The PDK used here is IHP SG13G2 with a modified .lib file: the timing, capacitance and power values were changed, while the .lef, .gds and wire RC files are unchanged. All results below are for the modified .lib, and differ from what the original PDK gives.

`config.mk`:
```
export PLATFORM = ihp-sg13g2
export DESIGN_NAME = axi_analysis
export DESIGN_NICKNAME = d
export VERILOG_FILES = /design/src/rtl/axi_analysis.sv
export SDC_FILE = /design/constraint.sdc
export NUM_CORES = 2
export LEC_CHECK = 0
export BUFFER_PORTS_ARGS = -buffer_cell sg13g2_buf_2
export CORE_MARGIN = 35
export CORE_UTILIZATION = 59
export CTS_BUF_LIST = sg13g2_buf_8
export DETAILED_ROUTE_END_ITERATION = 12
export LIB_FILES = /design/modified/sg13g2_stdcell_typ_1p20V_25C.lib
export MAX_ROUTING_LAYER = Metal4
export PLACE_DENSITY_LB_ADDON = 0.05
export SYNTH_ARGS = -nofsm -noshare
export SYNTH_HDL_FRONTEND = slang
export SYNTH_SLANG_ARGS = --single-unit
```
`constraint.sdc`:
```
create_clock -name clock -period 1.6 [get_ports clock]
set_input_delay 0.08 -clock clock [delete_from_list [all_inputs] [get_ports clock]]
set_output_delay 0.08 -clock clock [all_outputs]
set_load 0.1 [all_outputs]
```
`src/rtl/axi_analysis.sv`:
```
// Receive-side L4 classifier: parses IPv4 + UDP/TCP headers from a 32-bit stream, captures payload, emits one record.
// States: HDR parse headers | PAYLOAD capture bytes | DROP discard to tlast | OUT hold record until taken
module axi_analysis #(
    parameter int DATA_W      = 32,
    parameter int MAX_PAYLOAD = 64
) (
    input  logic                     clock,
    input  logic                     reset,
    input  logic                     io_in_tvalid,
    output logic                     io_in_tready,
    input  logic [DATA_W-1:0]        io_in_tdata,
    input  logic [DATA_W/8-1:0]      io_in_tkeep,
    input  logic [DATA_W/8-1:0]      io_in_tstrb,
    input  logic                     io_in_tlast,
    input  logic [3:0]               io_in_tid,
    input  logic [3:0]               io_in_tdest,
    input  logic [3:0]               io_in_tuser,
    input  logic                     io_out_udp_ready,
    output logic                     io_out_udp_valid,
    output logic [8*MAX_PAYLOAD-1:0] io_out_udp_bits_data,
    output logic [15:0]              io_out_udp_bits_len,
    output logic [15:0]              io_out_udp_bits_udp_head_src_port,
    output logic [15:0]              io_out_udp_bits_udp_head_dst_port,
    output logic [15:0]              io_out_udp_bits_udp_head_length,
    output logic [15:0]              io_out_udp_bits_udp_head_checksum,
    input  logic                     io_out_tcp_ready,
    output logic                     io_out_tcp_valid,
    output logic [8*MAX_PAYLOAD-1:0] io_out_tcp_bits_data,
    output logic [15:0]              io_out_tcp_bits_len
);
    localparam int KW    = DATA_W / 8;
    localparam int BUF_W = 8 * MAX_PAYLOAD;
    localparam int LEN_W = $clog2(MAX_PAYLOAD + 1);

    typedef enum logic [1:0] {S_HDR, S_PAYLOAD, S_DROP, S_OUT} state_t;

    state_t             state_q;
    logic [5:0]         w_q;
    logic [3:0]         ihl_q, doff_q;
    logic               is_tcp_q;
    logic [15:0]        src_q, dst_q, ulen_q, csum_q;
    logic [BUF_W-1:0]   data_q, data_d;
    logic [LEN_W-1:0]   len_q, len_d;
    logic               udp_valid_q, tcp_valid_q;

    logic               beat, hdr_end, hdr_bad, rec_taken;
    logic [5:0]         ihl_w, doff_w;
    logic               unused_ok;

    assign unused_ok = ^{io_in_tstrb, io_in_tid, io_in_tdest, io_in_tuser};

    assign io_in_tready = (state_q != S_OUT);
    assign beat         = io_in_tvalid && io_in_tready;
    assign ihl_w        = {2'b00, ihl_q};
    assign doff_w       = {2'b00, doff_q};
    assign rec_taken    = (udp_valid_q && io_out_udp_ready) || (tcp_valid_q && io_out_tcp_ready);

    // ihl_q/is_tcp_q/doff_q are only trusted once the word that defines them has gone by
    assign hdr_end = is_tcp_q ? (w_q > ihl_w + 6'd3 && w_q == ihl_w + doff_w - 6'd1)
                              : (w_q >= 6'd3 && w_q == ihl_w + 6'd1);

    assign hdr_bad = (w_q == 6'd0 && (io_in_tdata[31:28] != 4'd4 || io_in_tdata[27:24] < 4'd5))
                  || (w_q == 6'd2 && io_in_tdata[23:16] != 8'd17 && io_in_tdata[23:16] != 8'd6)
                  || (is_tcp_q && w_q >= 6'd3 && w_q == ihl_w + 6'd3 && io_in_tdata[31:28] < 4'd5);

    // tkeep is contiguous from the MSB lane, so bytes land at consecutive positions
    always_comb begin
        data_d = data_q;
        len_d  = len_q;
        for (int k = 0; k < KW; k++) begin
            if (io_in_tkeep[KW-1-k] && len_d < LEN_W'(MAX_PAYLOAD)) begin
                data_d[BUF_W-1-8*int'(len_d) -: 8] = io_in_tdata[DATA_W-1-8*k -: 8];
                len_d = len_d + LEN_W'(1);
            end
        end
    end

    always_ff @(posedge clock) begin
        if (reset) begin
            state_q     <= S_HDR;
            w_q         <= '0;
            ihl_q       <= '0;
            doff_q      <= '0;
            is_tcp_q    <= 1'b0;
            src_q       <= '0;
            dst_q       <= '0;
            ulen_q      <= '0;
            csum_q      <= '0;
            data_q      <= '0;
            len_q       <= '0;
            udp_valid_q <= 1'b0;
            tcp_valid_q <= 1'b0;
        end else begin
            case (state_q)
                S_HDR: if (beat) begin
                    w_q <= w_q + 6'd1;
                    if (w_q == 6'd0) ihl_q <= io_in_tdata[27:24];
                    if (w_q == 6'd2) is_tcp_q <= (io_in_tdata[23:16] == 8'd6);
                    if (!is_tcp_q && w_q >= 6'd3 && w_q == ihl_w) begin
                        src_q <= io_in_tdata[31:16];
                        dst_q <= io_in_tdata[15:0];
                    end
                    if (!is_tcp_q && w_q >= 6'd3 && w_q == ihl_w + 6'd1) begin
                        ulen_q <= io_in_tdata[31:16];
                        csum_q <= io_in_tdata[15:0];
                    end
                    if (is_tcp_q && w_q >= 6'd3 && w_q == ihl_w + 6'd3) doff_q <= io_in_tdata[31:28];
                    if (io_in_tlast) begin
                        w_q <= '0;
                        if (hdr_end) begin
                            state_q     <= S_OUT;
                            udp_valid_q <= !is_tcp_q;
                            tcp_valid_q <= is_tcp_q;
                        end
                    end else if (hdr_bad) begin
                        w_q     <= '0;
                        state_q <= S_DROP;
                    end else if (hdr_end) begin
                        w_q     <= '0;
                        state_q <= S_PAYLOAD;
                    end
                end
                S_PAYLOAD: if (beat) begin
                    data_q <= data_d;
                    len_q  <= len_d;
                    if (io_in_tlast) begin
                        state_q     <= S_OUT;
                        udp_valid_q <= !is_tcp_q;
                        tcp_valid_q <= is_tcp_q;
                    end
                end
                S_DROP: if (beat && io_in_tlast) state_q <= S_HDR;
                S_OUT: if (rec_taken) begin
                    udp_valid_q <= 1'b0;
                    tcp_valid_q <= 1'b0;
                    data_q      <= '0;
                    len_q       <= '0;
                    state_q     <= S_HDR;
                end
                default: state_q <= S_HDR;
            endcase
        end
    end

    assign io_out_udp_valid                  = udp_valid_q;
    assign io_out_udp_bits_data              = data_q;
    assign io_out_udp_bits_len               = 16'(len_q);
    assign io_out_udp_bits_udp_head_src_port = src_q;
    assign io_out_udp_bits_udp_head_dst_port = dst_q;
    assign io_out_udp_bits_udp_head_length   = ulen_q;
    assign io_out_udp_bits_udp_head_checksum = csum_q;
    assign io_out_tcp_valid                  = tcp_valid_q;
    assign io_out_tcp_bits_data              = data_q;
    assign io_out_tcp_bits_len               = 16'(len_q);
endmodule

```
`ihp-sg13g2_excerpts/config.mk`:
```
# Some lines of ihp-sg13g2/config.mk
# A value set with ?= is a default, which the design's own settings replace.
export DONT_USE_CELLS += \
sg13g2_lgcp_1 \
sg13g2_sighold \
sg13g2_slgcp_1 \
sg13g2_dfrbp_2
export IO_PLACER_V ?= Metal2
export IO_PLACER_H ?= Metal3
export MIN_ROUTING_LAYER    ?= Metal2
export MAX_ROUTING_LAYER    ?= Metal5
```
`ihp-sg13g2_excerpts/tech.lef`:
```
# Some lines of ihp-sg13g2/lef/sg13g2_tech.lef
LAYER Metal2
  TYPE ROUTING ;
  DIRECTION VERTICAL ;
  PITCH 0.48 ;
  WIDTH 0.20 ;
END Metal2
LAYER Metal3
  TYPE ROUTING ;
  DIRECTION HORIZONTAL ;
  PITCH 0.42 ;
  WIDTH 0.20 ;
END Metal3
LAYER Metal4
  TYPE ROUTING ;
  DIRECTION VERTICAL ;
  PITCH 0.48 ;
  WIDTH 0.20 ;
END Metal4
LAYER Metal5
  TYPE ROUTING ;
  DIRECTION HORIZONTAL ;
  PITCH 0.42 ;
  WIDTH 0.20 ;
END Metal5
# Some lines of ihp-sg13g2/lef/sg13g2_stdcell.lef
SITE CoreSite
  CLASS CORE ;
  SIZE 0.48 BY 3.78 ;
END CoreSite
```
`ihp-sg13g2_excerpts/setRC.tcl`:
```
# Some lines of ihp-sg13g2/setRC.tcl
# kohm/um and pF/um, for estimates until the routed wires are extracted.
set_layer_rc -layer Metal2 -resistance 2.53519E-03 -capacitance 1.69121E-04
set_layer_rc -layer Metal3 -resistance 1.54329E-03 -capacitance 1.82832E-04
set_layer_rc -layer Metal4 -resistance 6.31424E-04 -capacitance 1.66454E-04
set_layer_rc -layer Metal5 -resistance 6.84051E-04 -capacitance 8.57431E-05
set_wire_rc -signal -resistance 2.07259E-03 -capacitance 1.73072E-04
set_wire_rc -clock -resistance 2.48603E-03 -capacitance 1.44812E-04
```
`ihp-sg13g2_excerpts/modified/cells.lib`:
```
/* Modified .lib (not the original IHP SG13G2 values) */
/* Excerpt of the modified library that the flow read. It holds, for a selection of cell families,
   the type with the most total area after synthesis. It also covers part of the worst setup path
   after synthesis. Delay tables are given for some arcs of that path, cut to the rows and columns
   near its slews and loads. Of an arc's conditions, only those that set its delay on the path are
   kept. The other tables are samples, cut to their first index points. Everything else is left out.
   */
/* /design/modified/sg13g2_stdcell_typ_1p20V_25C.lib (modified) */
library (sg13g2_stdcell_typ_1p20V_25C) {
  delay_model : table_lookup;
  capacitive_load_unit (1,pf);
  leakage_power_unit : "1pW";
  time_unit : "1ns";
  voltage_unit : "1V";
  nom_voltage : 1.2;
  power_lut_template (POWER_7x7ds1) {
    variable_1 : input_transition_time;
    variable_2 : total_output_net_capacitance;
  }
  lu_table_template (TIMING_DELAY_7x7ds1) {
    variable_1 : input_net_transition;
    variable_2 : total_output_net_capacitance;
  }
  power_lut_template (passive_POWER_7x1ds1) {
    variable_1 : input_transition_time;
  }
  cell (sg13g2_a21oi_1) {
    area : 9.072;
    cell_leakage_power : 109.898;
    pin (Y) {
      direction : "output";
      function : "!((A1*A2)+B1)";
      max_capacitance : 0.3;
    }
    pin (A1) {
      direction : "input";
      capacitance : 0.00268239;
    }
    pin (A2) {
      direction : "input";
      capacitance : 0.00271405;
    }
    pin (B1) {
      direction : "input";
      capacitance : 0.00256168;
    }
  }
  cell (sg13g2_a221oi_1) {
    area : 14.5152;
    pin (Y) {
      direction : "output";
      function : "!((A1*A2)+(B1*B2)+C1)";
      max_capacitance : 0.3;
      timing () {
        related_pin : "B2";
        timing_sense : negative_unate;
        timing_type : combinational;
        when : "(A1 * !A2 * B1 * !C1)";
        cell_rise (TIMING_DELAY_7x7ds1) {
          index_1 ("0.0186, 0.0966, 0.174");
          index_2 ("0.001, 0.0234");
          values ( \
            "0.0869422, 0.248589", \
            "0.110376, 0.273448", \
            "0.127566, 0.295116" \
          );
        }
      }
    }
    pin (A1) {
      direction : "input";
      capacitance : 0.00264023;
    }
    pin (A2) {
      direction : "input";
      capacitance : 0.0026722;
    }
    pin (B1) {
      direction : "input";
      capacitance : 0.00260283;
    }
    pin (B2) {
      direction : "input";
      capacitance : 0.00268833;
    }
    pin (C1) {
      direction : "input";
      capacitance : 0.00254175;
    }
  }
  cell (sg13g2_and2_1) {
    area : 9.072;
    cell_leakage_power : 79.8138;
    pin (X) {
      direction : "output";
      function : "(A*B)";
      max_capacitance : 0.3;
      timing () {
        related_pin : "A";
        timing_sense : positive_unate;
        timing_type : combinational;
        cell_rise (TIMING_DELAY_7x7ds1) {
          index_1 ("0.0186, 0.0966, 0.174");
          index_2 ("0.001, 0.0234, 0.039");
          values ( \
            "0.0358006, 0.0729443, 0.0965439", \
            "0.0531831, 0.0908523, 0.114411", \
            "0.0645899, 0.102705, 0.126386" \
          );
        }
      }
    }
    pin (A) {
      direction : "input";
      capacitance : 0.00282224;
    }
    pin (B) {
      direction : "input";
      capacitance : 0.00281509;
    }
  }
  cell (sg13g2_buf_1) {
    area : 7.2576;
    cell_leakage_power : 90.4599;
    pin (X) {
      direction : "output";
      function : "A";
      max_capacitance : 0.3;
    }
    pin (A) {
      direction : "input";
      capacitance : 0.00203705;
    }
  }
  cell (sg13g2_buf_8) {
    area : 23.5872;
    pin (X) {
      direction : "output";
      function : "A";
      max_capacitance : 2.4;
      timing () {
        related_pin : "A";
        timing_sense : positive_unate;
        timing_type : combinational;
        cell_rise (TIMING_DELAY_7x7ds1) {
          index_1 ("0.0186, 0.0966, 0.174, 0.3294, 0.6408, 1.263");
          index_2 ("0.001, 0.1872");
          values ( \
            "0.0368745, 0.0849493", \
            "0.0618278, 0.110679", \
            "0.0780622, 0.128209", \
            "0.101537, 0.154629", \
            "0.133903, 0.193303", \
            "0.177876, 0.24891" \
          );
        }
      }
    }
    pin (A) {
      direction : "input";
      capacitance : 0.0077092;
    }
  }
  cell (sg13g2_dfrbpq_1) {
    area : 48.9888;
    cell_leakage_power : 301.204;
    pin (Q) {
      direction : "output";
      function : "IQ";
      max_capacitance : 0.3;
      timing () {
        related_pin : "CLK";
        timing_sense : non_unate;
        timing_type : rising_edge;
        cell_rise (TIMING_DELAY_7x7ds1) {
          index_1 ("0.0186, 0.0966, 0.174");
          index_2 ("0.0648, 0.108, 0.18, 0.3");
          values ( \
            "0.286231, 0.387841, 0.557142, 0.839179", \
            "0.318449, 0.420127, 0.589535, 0.872125", \
            "0.340146, 0.441793, 0.611134, 0.894905" \
          );
        }
      }
    }
    pin (CLK) {
      direction : "input";
      capacitance : 0.00243732;
      internal_power () {
        rise_power (passive_POWER_7x1ds1) {
          index_1 ("0.0186, 0.0966, 0.174");
          values ( \
            "0.0150236, 0.0144983, 0.0145342" \
          );
        }
      }
    }
    pin (D) {
      direction : "input";
      capacitance : 0.00124927;
    }
    pin (RESET_B) {
      direction : "input";
      capacitance : 0.00447626;
    }
    ff (IQ,IQN) {
      clear : "RESET_B'";
      clocked_on : "CLK";
      next_state : "D";
    }
  }
  cell (sg13g2_inv_1) {
    area : 5.4432;
    cell_leakage_power : 43.4722;
    pin (Y) {
      direction : "output";
      function : "!(A)";
      max_capacitance : 0.3;
      timing () {
        related_pin : "A";
        timing_sense : negative_unate;
        timing_type : combinational;
        cell_rise (TIMING_DELAY_7x7ds1) {
          index_1 ("0.0186, 0.0966, 0.174");
          index_2 ("0.001, 0.0234");
          values ( \
            "0.0123388, 0.0509381", \
            "0.0239, 0.0764274", \
            "0.0296756, 0.096618" \
          );
        }
      }
    }
    pin (A) {
      direction : "input";
      capacitance : 0.00295347;
    }
  }
  cell (sg13g2_mux2_1) {
    area : 18.144;
    cell_leakage_power : 150.267;
    pin (X) {
      direction : "output";
      function : "(!S*A0)+(S*A1)";
      max_capacitance : 0.3;
      timing () {
        related_pin : "A0";
        timing_sense : positive_unate;
        timing_type : combinational;
        cell_rise (TIMING_DELAY_7x7ds1) {
          index_1 ("0.0186, 0.0966, 0.174");
          index_2 ("0.001, 0.0234, 0.039");
          values ( \
            "0.0614324, 0.116346, 0.150862", \
            "0.0890472, 0.144219, 0.178811", \
            "0.107839, 0.163705, 0.198408" \
          );
        }
      }
      internal_power () {
        related_pin : "S";
        rise_power (POWER_7x7ds1) {
          index_1 ("0.0186, 0.0966, 0.174");
          index_2 ("0.001, 0.0234, 0.039");
          values ( \
            "0.00662604, 0.00690388, 0.00692396", \
            "0.00655936, 0.00682311, 0.00686574", \
            "0.00653659, 0.00674865, 0.00679362" \
          );
        }
      }
    }
    pin (A0) {
      direction : "input";
      capacitance : 0.00316983;
    }
    pin (A1) {
      direction : "input";
      capacitance : 0.00328846;
    }
    pin (S) {
      direction : "input";
      capacitance : 0.00575735;
    }
  }
  cell (sg13g2_nand2_1) {
    area : 7.2576;
    cell_leakage_power : 50.3723;
    pin (Y) {
      direction : "output";
      function : "!(A*B)";
      max_capacitance : 0.3;
      internal_power () {
        related_pin : "B";
        rise_power (POWER_7x7ds1) {
          index_1 ("0.0186, 0.0966");
          index_2 ("0.001, 0.0234");
          values ( \
            "0.00182224, 0.00196007", \
            "0.00167973, 0.0018329" \
          );
        }
      }
    }
    pin (A) {
      direction : "input";
      capacitance : 0.00366513;
    }
    pin (B) {
      direction : "input";
      capacitance : 0.00378221;
    }
  }
  cell (sg13g2_nand3_1) {
    area : 9.072;
    pin (Y) {
      direction : "output";
      function : "!(A*B*C)";
      max_capacitance : 0.3;
      timing () {
        related_pin : "B";
        timing_sense : negative_unate;
        timing_type : combinational;
        cell_fall (TIMING_DELAY_7x7ds1) {
          index_1 ("0.0186, 0.0966, 0.174");
          index_2 ("0.001, 0.0234");
          values ( \
            "0.0351878, 0.124504", \
            "0.0523386, 0.147223", \
            "0.0636484, 0.168043" \
          );
        }
      }
    }
    pin (A) {
      direction : "input";
      capacitance : 0.00365731;
    }
    pin (B) {
      direction : "input";
      capacitance : 0.00382205;
    }
    pin (C) {
      direction : "input";
      capacitance : 0.00378355;
    }
  }
  cell (sg13g2_nor2_1) {
    area : 7.2576;
    cell_leakage_power : 38.974;
    pin (Y) {
      direction : "output";
      function : "!(A+B)";
      max_capacitance : 0.3;
    }
    pin (A) {
      direction : "input";
      capacitance : 0.00346638;
    }
    pin (B) {
      direction : "input";
      capacitance : 0.00332773;
    }
  }
  cell (sg13g2_nor4_1) {
    area : 10.8864;
    pin (Y) {
      direction : "output";
      function : "!(A+B+C+D)";
      max_capacitance : 0.3;
      timing () {
        related_pin : "B";
        timing_sense : negative_unate;
        timing_type : combinational;
        cell_rise (TIMING_DELAY_7x7ds1) {
          index_1 ("0.0186, 0.0966");
          index_2 ("0.001, 0.0234");
          values ( \
            "0.0710227, 0.241802", \
            "0.0870624, 0.258628" \
          );
        }
      }
    }
    pin (A) {
      direction : "input";
      capacitance : 0.00340489;
    }
    pin (B) {
      direction : "input";
      capacitance : 0.00342342;
    }
    pin (C) {
      direction : "input";
      capacitance : 0.00338846;
    }
    pin (D) {
      direction : "input";
      capacitance : 0.00322915;
    }
  }
  cell (sg13g2_o21ai_1) {
    area : 9.072;
    cell_leakage_power : 75.984;
    pin (Y) {
      direction : "output";
      function : "!((A1+A2)*B1)";
      max_capacitance : 0.3;
      timing () {
        related_pin : "A1";
        timing_sense : negative_unate;
        timing_type : combinational;
        cell_rise (TIMING_DELAY_7x7ds1) {
          index_1 ("0.0186, 0.0966, 0.174");
          index_2 ("0.001, 0.0234");
          values ( \
            "0.0401049, 0.134176", \
            "0.057209, 0.153619", \
            "0.0683304, 0.170259" \
          );
        }
      }
    }
    pin (A1) {
      direction : "input";
      capacitance : 0.00296696;
    }
    pin (A2) {
      direction : "input";
      capacitance : 0.00293973;
    }
    pin (B1) {
      direction : "input";
      capacitance : 0.00282447;
    }
  }
  cell (sg13g2_or2_1) {
    area : 9.072;
    cell_leakage_power : 91.916;
    pin (X) {
      direction : "output";
      function : "(A+B)";
      max_capacitance : 0.3;
      timing () {
        related_pin : "A";
        timing_sense : positive_unate;
        timing_type : combinational;
        cell_rise (TIMING_DELAY_7x7ds1) {
          index_1 ("0.0186, 0.0966");
          index_2 ("0.001, 0.0234, 0.039");
          values ( \
            "0.0496027, 0.10766, 0.145881", \
            "0.0823068, 0.140825, 0.179092" \
          );
        }
      }
    }
    pin (A) {
      direction : "input";
      capacitance : 0.00249344;
    }
    pin (B) {
      direction : "input";
      capacitance : 0.00232009;
    }
  }
  cell (sg13g2_tiehi) {
    area : 7.2576;
    cell_leakage_power : 47.6142;
    pin (L_HI) {
      direction : "output";
      function : "1";
    }
  }
  cell (sg13g2_xnor2_1) {
    area : 14.5152;
    cell_leakage_power : 188.924;
    pin (Y) {
      direction : "output";
      function : "!(A^B)";
      max_capacitance : 0.3;
      timing () {
        related_pin : "A";
        timing_sense : non_unate;
        timing_type : combinational;
        cell_rise (TIMING_DELAY_7x7ds1) {
          index_1 ("0.0186, 0.0966, 0.174");
          index_2 ("0.001, 0.0234");
          values ( \
            "0.0288299, 0.0987999", \
            "0.043427, 0.115849", \
            "0.052495, 0.130575" \
          );
        }
      }
    }
    pin (A) {
      direction : "input";
      capacitance : 0.00685858;
    }
    pin (B) {
      direction : "input";
      capacitance : 0.00620774;
    }
  }
}
```
The following results are with the modified .lib, not the original.
* Cells and area after synthesis, for the excerpt's cell types
** Instances and area
- dfrbpq_1 :: count 602, area of all instances 29491.3 µm²
- mux2_1 :: count 1299, area of all instances 23569.1 µm²
- nand2_1 :: count 1256, area of all instances 9115.5 µm²
- buf_1 :: count 1186, area of all instances 8607.5 µm²
- nand3_1 :: count 791, area of all instances 7176.0 µm²
- a21oi_1 :: count 201, area of all instances 1823.5 µm²
- nor2_1 :: count 236, area of all instances 1712.8 µm²
- o21ai_1 :: count 183, area of all instances 1660.2 µm²
- a221oi_1 :: count 100, area of all instances 1451.5 µm²
- and2_1 :: count 107, area of all instances 970.7 µm²
- or2_1 :: count 74, area of all instances 671.3 µm²
- buf_8 :: count 20, area of all instances 471.7 µm²
- nor4_1 :: count 36, area of all instances 391.9 µm²
- xnor2_1 :: count 23, area of all instances 333.8 µm²
- inv_1 :: count 26, area of all instances 141.5 µm²
- tiehi :: count 1, area of all instances 7.3 µm²
- types not in the excerpt (23) :: count 731, area of all instances 7734.7 µm²
- all cells :: count 6872, area of all instances 95330.4 µm²

* Worst setup path after synthesis, arc by arc
OpenSTA, ideal clock, no wires.
** Launch
- Path type :: register -> register
- Launch clock arrival :: 0.0000 ns
** Arcs
- dfrbpq_1 :: timing arc CLK to Q, edge in and out rise to rise, input slew 0.0000 ns, fanout 3, load capacitance 0.1099 pF, cell delay 0.3846 ns
- buf_8 :: timing arc A to X, edge in and out rise to rise, input slew 0.3824 ns, fanout 5, load capacitance 0.0204 pF, cell delay 0.1127 ns
- nand3_1 :: timing arc B to Y, edge in and out rise to fall, input slew 0.0266 ns, fanout 1, load capacitance 0.0032 pF, cell delay 0.0457 ns
- buf_4 :: timing arc A to X, edge in and out fall to fall, input slew 0.0575 ns, fanout 10, load capacitance 0.0329 pF, cell delay 0.0682 ns
- nor4_1 :: timing arc B to Y, edge in and out fall to rise, input slew 0.0268 ns, fanout 1, load capacitance 0.0024 pF, cell delay 0.0834 ns
- buf_2 :: timing arc A to X, edge in and out rise to rise, input slew 0.0684 ns, fanout 8, load capacitance 0.0222 pF, cell delay 0.0745 ns
- and2_1 :: timing arc A to X, edge in and out rise to rise, input slew 0.0381 ns, fanout 1, load capacitance 0.0078 pF, cell delay 0.0515 ns
- buf_8 :: timing arc A to X, edge in and out rise to rise, input slew 0.0246 ns, fanout 8, load capacitance 0.0238 pF, cell delay 0.0447 ns
- nor4_1 :: timing arc C to Y, edge in and out rise to fall, input slew 0.0169 ns, fanout 1, load capacitance 0.0032 pF, cell delay 0.0215 ns
- buf_4 :: timing arc A to X, edge in and out fall to fall, input slew 0.0199 ns, fanout 8, load capacitance 0.0309 pF, cell delay 0.0553 ns
- a21o_1 :: timing arc A2 to X, edge in and out fall to fall, input slew 0.0252 ns, fanout 1, load capacitance 0.0020 pF, cell delay 0.0860 ns
- buf_1 :: timing arc A to X, edge in and out fall to fall, input slew 0.0202 ns, fanout 3, load capacitance 0.0090 pF, cell delay 0.0482 ns
- a221oi_1 :: timing arc A1 to Y, edge in and out fall to rise, input slew 0.0249 ns, fanout 1, load capacitance 0.0035 pF, cell delay 0.1063 ns
- buf_4 :: timing arc A to X, edge in and out rise to rise, input slew 0.0920 ns, fanout 6, load capacitance 0.0266 pF, cell delay 0.0867 ns
- buf_8 :: timing arc A to X, edge in and out rise to rise, input slew 0.0304 ns, fanout 10, load capacitance 0.0371 pF, cell delay 0.0500 ns
- and2_1 :: timing arc B to X, edge in and out rise to rise, input slew 0.0213 ns, fanout 1, load capacitance 0.0035 pF, cell delay 0.0430 ns
- buf_4 :: timing arc A to X, edge in and out rise to rise, input slew 0.0165 ns, fanout 5, load capacitance 0.0137 pF, cell delay 0.0529 ns
- a22oi_1 :: timing arc B2 to Y, edge in and out rise to fall, input slew 0.0205 ns, fanout 1, load capacitance 0.0026 pF, cell delay 0.0341 ns
- a221oi_1 :: timing arc B2 to Y, edge in and out fall to rise, input slew 0.0826 ns, fanout 1, load capacitance 0.0012 pF, cell delay 0.1079 ns
** End of the path
- Arrival :: 1.5571 ns
- Data required time :: 1.4873 ns
- Setup slack :: -0.0697 ns

The following results are with the modified .lib, not the original.
==> flow_summary_export.csv <==
group,metric,value,unit
global_routing,grt_use_metal2,45.5,%
drt,drcViolationCount,0,
clock_tree,insertion_delay,0.24,ns
global_routing,grt.overflow.total,0,
sta,fin_crit,1.62,ns
run_status,outcome,"complete, but fails checks",
sta,slew-limit-headroom,85.9,%
cells_and_area,area_growth,16.6,%
global_routing,metal4_usage,1.64,%
sta,whs,0.0668,ns
setup_path,path_max_fanout,8,
logic_synthesis,ys_ff_latch,602,
sta,setup_violations,1,
power_and_ir_drop,p_leak,2770,nW
drt,finalWirelength,360,mm
setup_path,r2r_cells,14,
hold_path,worstHoldPathCells,4,
global_routing,grt_pass1_vias,53200,
global_routing,grt.busiest_layer,"Metal2",
cells_and_area,drive_above_1_share,19.9,%
drt,ant_nets,0,
setup_path,critPathKind,"reg2reg",
logic_synthesis,avgSynthCellArea,13.9,um^2
sta,hold_violations,0,
global_routing,track_usage,27.3,%
setup_path,path_cells,"buf_2 > buf_1 > and4_1 > nand3_1 > nand2b_1 > buf_1 > nor4_2 > a21o_1 > nor2_1 > buf_2 > buf_1 > nor4_1 > a221oi_1 > nor3_1",
placement,dp.cells,8307,
die,die_h,472,um
die,nWellTaps,0,
logic_synthesis,synth_area,95300,um^2
sta,min_period_over_period,101,%
placement,hpwl,291,mm
power_and_ir_drop,finalPower,39.7,mW
setup_path,startpoint_type,"flop",
die,core_area,159000,um^2
global_routing,antenna_found_initial,0,
setup_path,critPathCaptureType,"flop",
setup_path,cpPeakStageDelay,0.18,ns
setup_path,crit_path_top_delay_cell,"nor4_1",
logic_synthesis,ys_types,39,
setup_path,crit_top_cell,"buf_1",
cells_and_area,stdcell_count,8460,
run_status,violations,"fanout limit, setup timing",
hold_path,min_path_type,"in2reg",
logic_synthesis,ys.flop_type,"dfrbpq_1",
logic_synthesis,yosysWarnings,1,
power_and_ir_drop,powerDensity,357,nW/um^2
global_routing,gr-usage-metal3,33.2,%
clock_tree,cts_inserted_buffers,93,
drt,via_count,57400,
placement,gp_congestion,0.820,
drt,drt_iter0_markers,5891,
drt,first_pass_iters,6,
setup_path,reg2reg_slack,-0.02,ns
power_and_ir_drop,max-vdd-ir-drop,0.0231,V
cells_and_area,nNetsFinal,8512,
die,rows,105,
sta,grt_setup_unrepaired,"yes",
sta,maxSlewViolCount,0,
drt,viasPerCell,6.78,
clock_tree,h-tree-depth,4,
logic_synthesis,ys_seq_area_share,30.9,%
global_routing,grt_max_degree,17,
setup_path,rr_startpoint,"len_q[2]",
sta,skew,0.0103,ns
sta,max_freq,0.617,GHz
sta,drv_fanout,1,
setup_path,crit_buf_inv,5,
setup_path,crit_arrival,1.75,ns
cells_and_area,antenna_cells,0,
clock_tree,clk_path_buf_depth,3,
sta,worstMarginPinSlew,0.353,ns
die,top_level_ports,1181,
flow_run,max_cap_viol_count,0,
drt,routedWlPerCell,42.6,um
global_routing,grt_pass1_wl,491,mm
placement,dpl-instance-area,108000,um^2
setup_path,r2r_end,"io_out_tcp_bits_data[67]",
cells_and_area,stdcell_area,111000,um^2
setup_path,crit_family,"simple AND/OR/NAND/NOR gates",
clock_tree,clk_pin_slew,0.02,ns
clock_tree,cts.sinks,602,
clock_tree,cts_root_buf,"buf_8",
hold_path,worstHoldStart,"io_in_tkeep[0]",
logic_synthesis,synth_cells,6872,
hold_path,hold_end,"len_q[1]",
sta,worst_slack,-0.0208,ns
clock_tree,cts_tree,"done",
setup_path,worstPathRequired,1.73,ns
die,start_util,59.8,%
die,die_area,223000,um^2
die,die_w,472,um
placement,portBuffers,1146,
## registers in the layout (all words and copies together), names as in the netlist
signal,flops
io_out_tcp_bits_data,512
io_out_udp_bits_udp_head_checksum,16
io_out_udp_bits_udp_head_dst_port,16
io_out_udp_bits_udp_head_length,16
io_out_udp_bits_udp_head_src_port,16
len_q,7
w_q,6
doff_q,4
ihl_q,4
state_q,2
io_out_tcp_valid,1
io_out_udp_valid,1
is_tcp_q,1
## worst max-delay path by stage
stage / start / end / slack [ns] / cells after the start
global placement: len_q[3] / io_out_tcp_bits_data[380] / -0.04 / 12
floorplan: len_q[2] / io_out_tcp_bits_data[80] / 0.08 / 18
CTS: len_q[6] / io_out_tcp_bits_data[479] / -0.0003 / 14
detailed placement: len_q[0] / io_out_tcp_bits_data[207] / -0.08 / 14
finish: len_q[2] / io_out_tcp_bits_data[67] / -0.02 / 14
global route: len_q[2] / io_out_tcp_bits_data[6] / -0.04 / 15
## through the flow
stage	TNS [ns]	worst slack, ns	utilization [%]
2_1_floorplan	0	0.0761	-
3_3_place_gp	-0.280	-0.0397	67.7
3_5_place_dp	-2.68	-0.0829	67.7
4_1_cts	-0.000333	-0.000333	69.4
5_1_grt	-2.56	-0.0440	69.7
6_report	-0.0208	-0.0208	69.7
## routing by layer
metal	vias to the layer above	wire, um
Metal5	-	0
Metal3	4225	168000
Metal4	0	36000
Metal1	25800	-
Metal2	27300	157000
## logic make-up after synthesis
logic type	share of synthesized area, %
AO/OA/AOI/OAI	7.45
XOR/XNOR	0.457
buffers and inverters	12.5
flip-flops	30.9
multiplexers	24.7
other	0.0152
AND/OR/NAND/NOR	23.9
## worst min-delay path, stage by stage
cell and delay, ns:
buf_2 0.06, and3_1 0.06, xnor2_1 0.04, o21ai_1 0.03
## cells in the final DEF (no fill, tap or decap), types with 47 or more instances in the layout
cell and instances:
nor3_1 77, and2_1 105, dfrbpq_1 595, buf_1 804
buf_8 126, a21oi_1 198, a221oi_1 100, nand2_1 1245
nand2b_1 47, mux2_1 1299, buf_4 66, nand3_1 791
tiehi 602, nor2b_1 66, a22oi_1 145, buf_2 1424
o21ai_1 183, or2_1 73, nor2_1 230
## power breakdown
group          internal [mW]  total, mW  switching, mW
logic                  0.474       2.12           1.64
clock network           5.76       9.78           4.02
registers               27.8       27.8         0.0140
## timing repair
item	in CTS	in global routing
endpoints found under the hold margin	21	0
hold buffers	11	0
setup endpoints to repair	114	506
pin swaps	7	17
gates resized for setup	6	66
cloned	0	0
setup buffers	9	32
## cell usage after synthesis (all sizes together) (43+ instances only)
cell    instances  area share [%]
buf          1464              12
a221oi        100             1.5
nand3         791             7.5
nand2b         51            0.49
or2            74            0.70
nor2b          71            0.68
a22oi         145             1.7
o21ai         183             1.7
nor2          237             1.8
a21oi         204             2.0
nor3           80            0.78
mux2         1299              25
a21o           43            0.57
and2          107             1.0
nand2        1259             9.6
dfrbpq        602              31
## layout make-up
type / count / area (um^2)
Fill cell: 8171 / 48300
Tie cell: 620 / 4500
Clock buffer: 98 / 2310
Sequential cell: 602 / 29500
Multi-Input combinational cell: 4778 / 54100
Inverter: 26 / 143
Timing Repair Buffer: 2333 / 20600
Clock inverter: 3 / 16.3
Power figures use the tool's default switching activity.
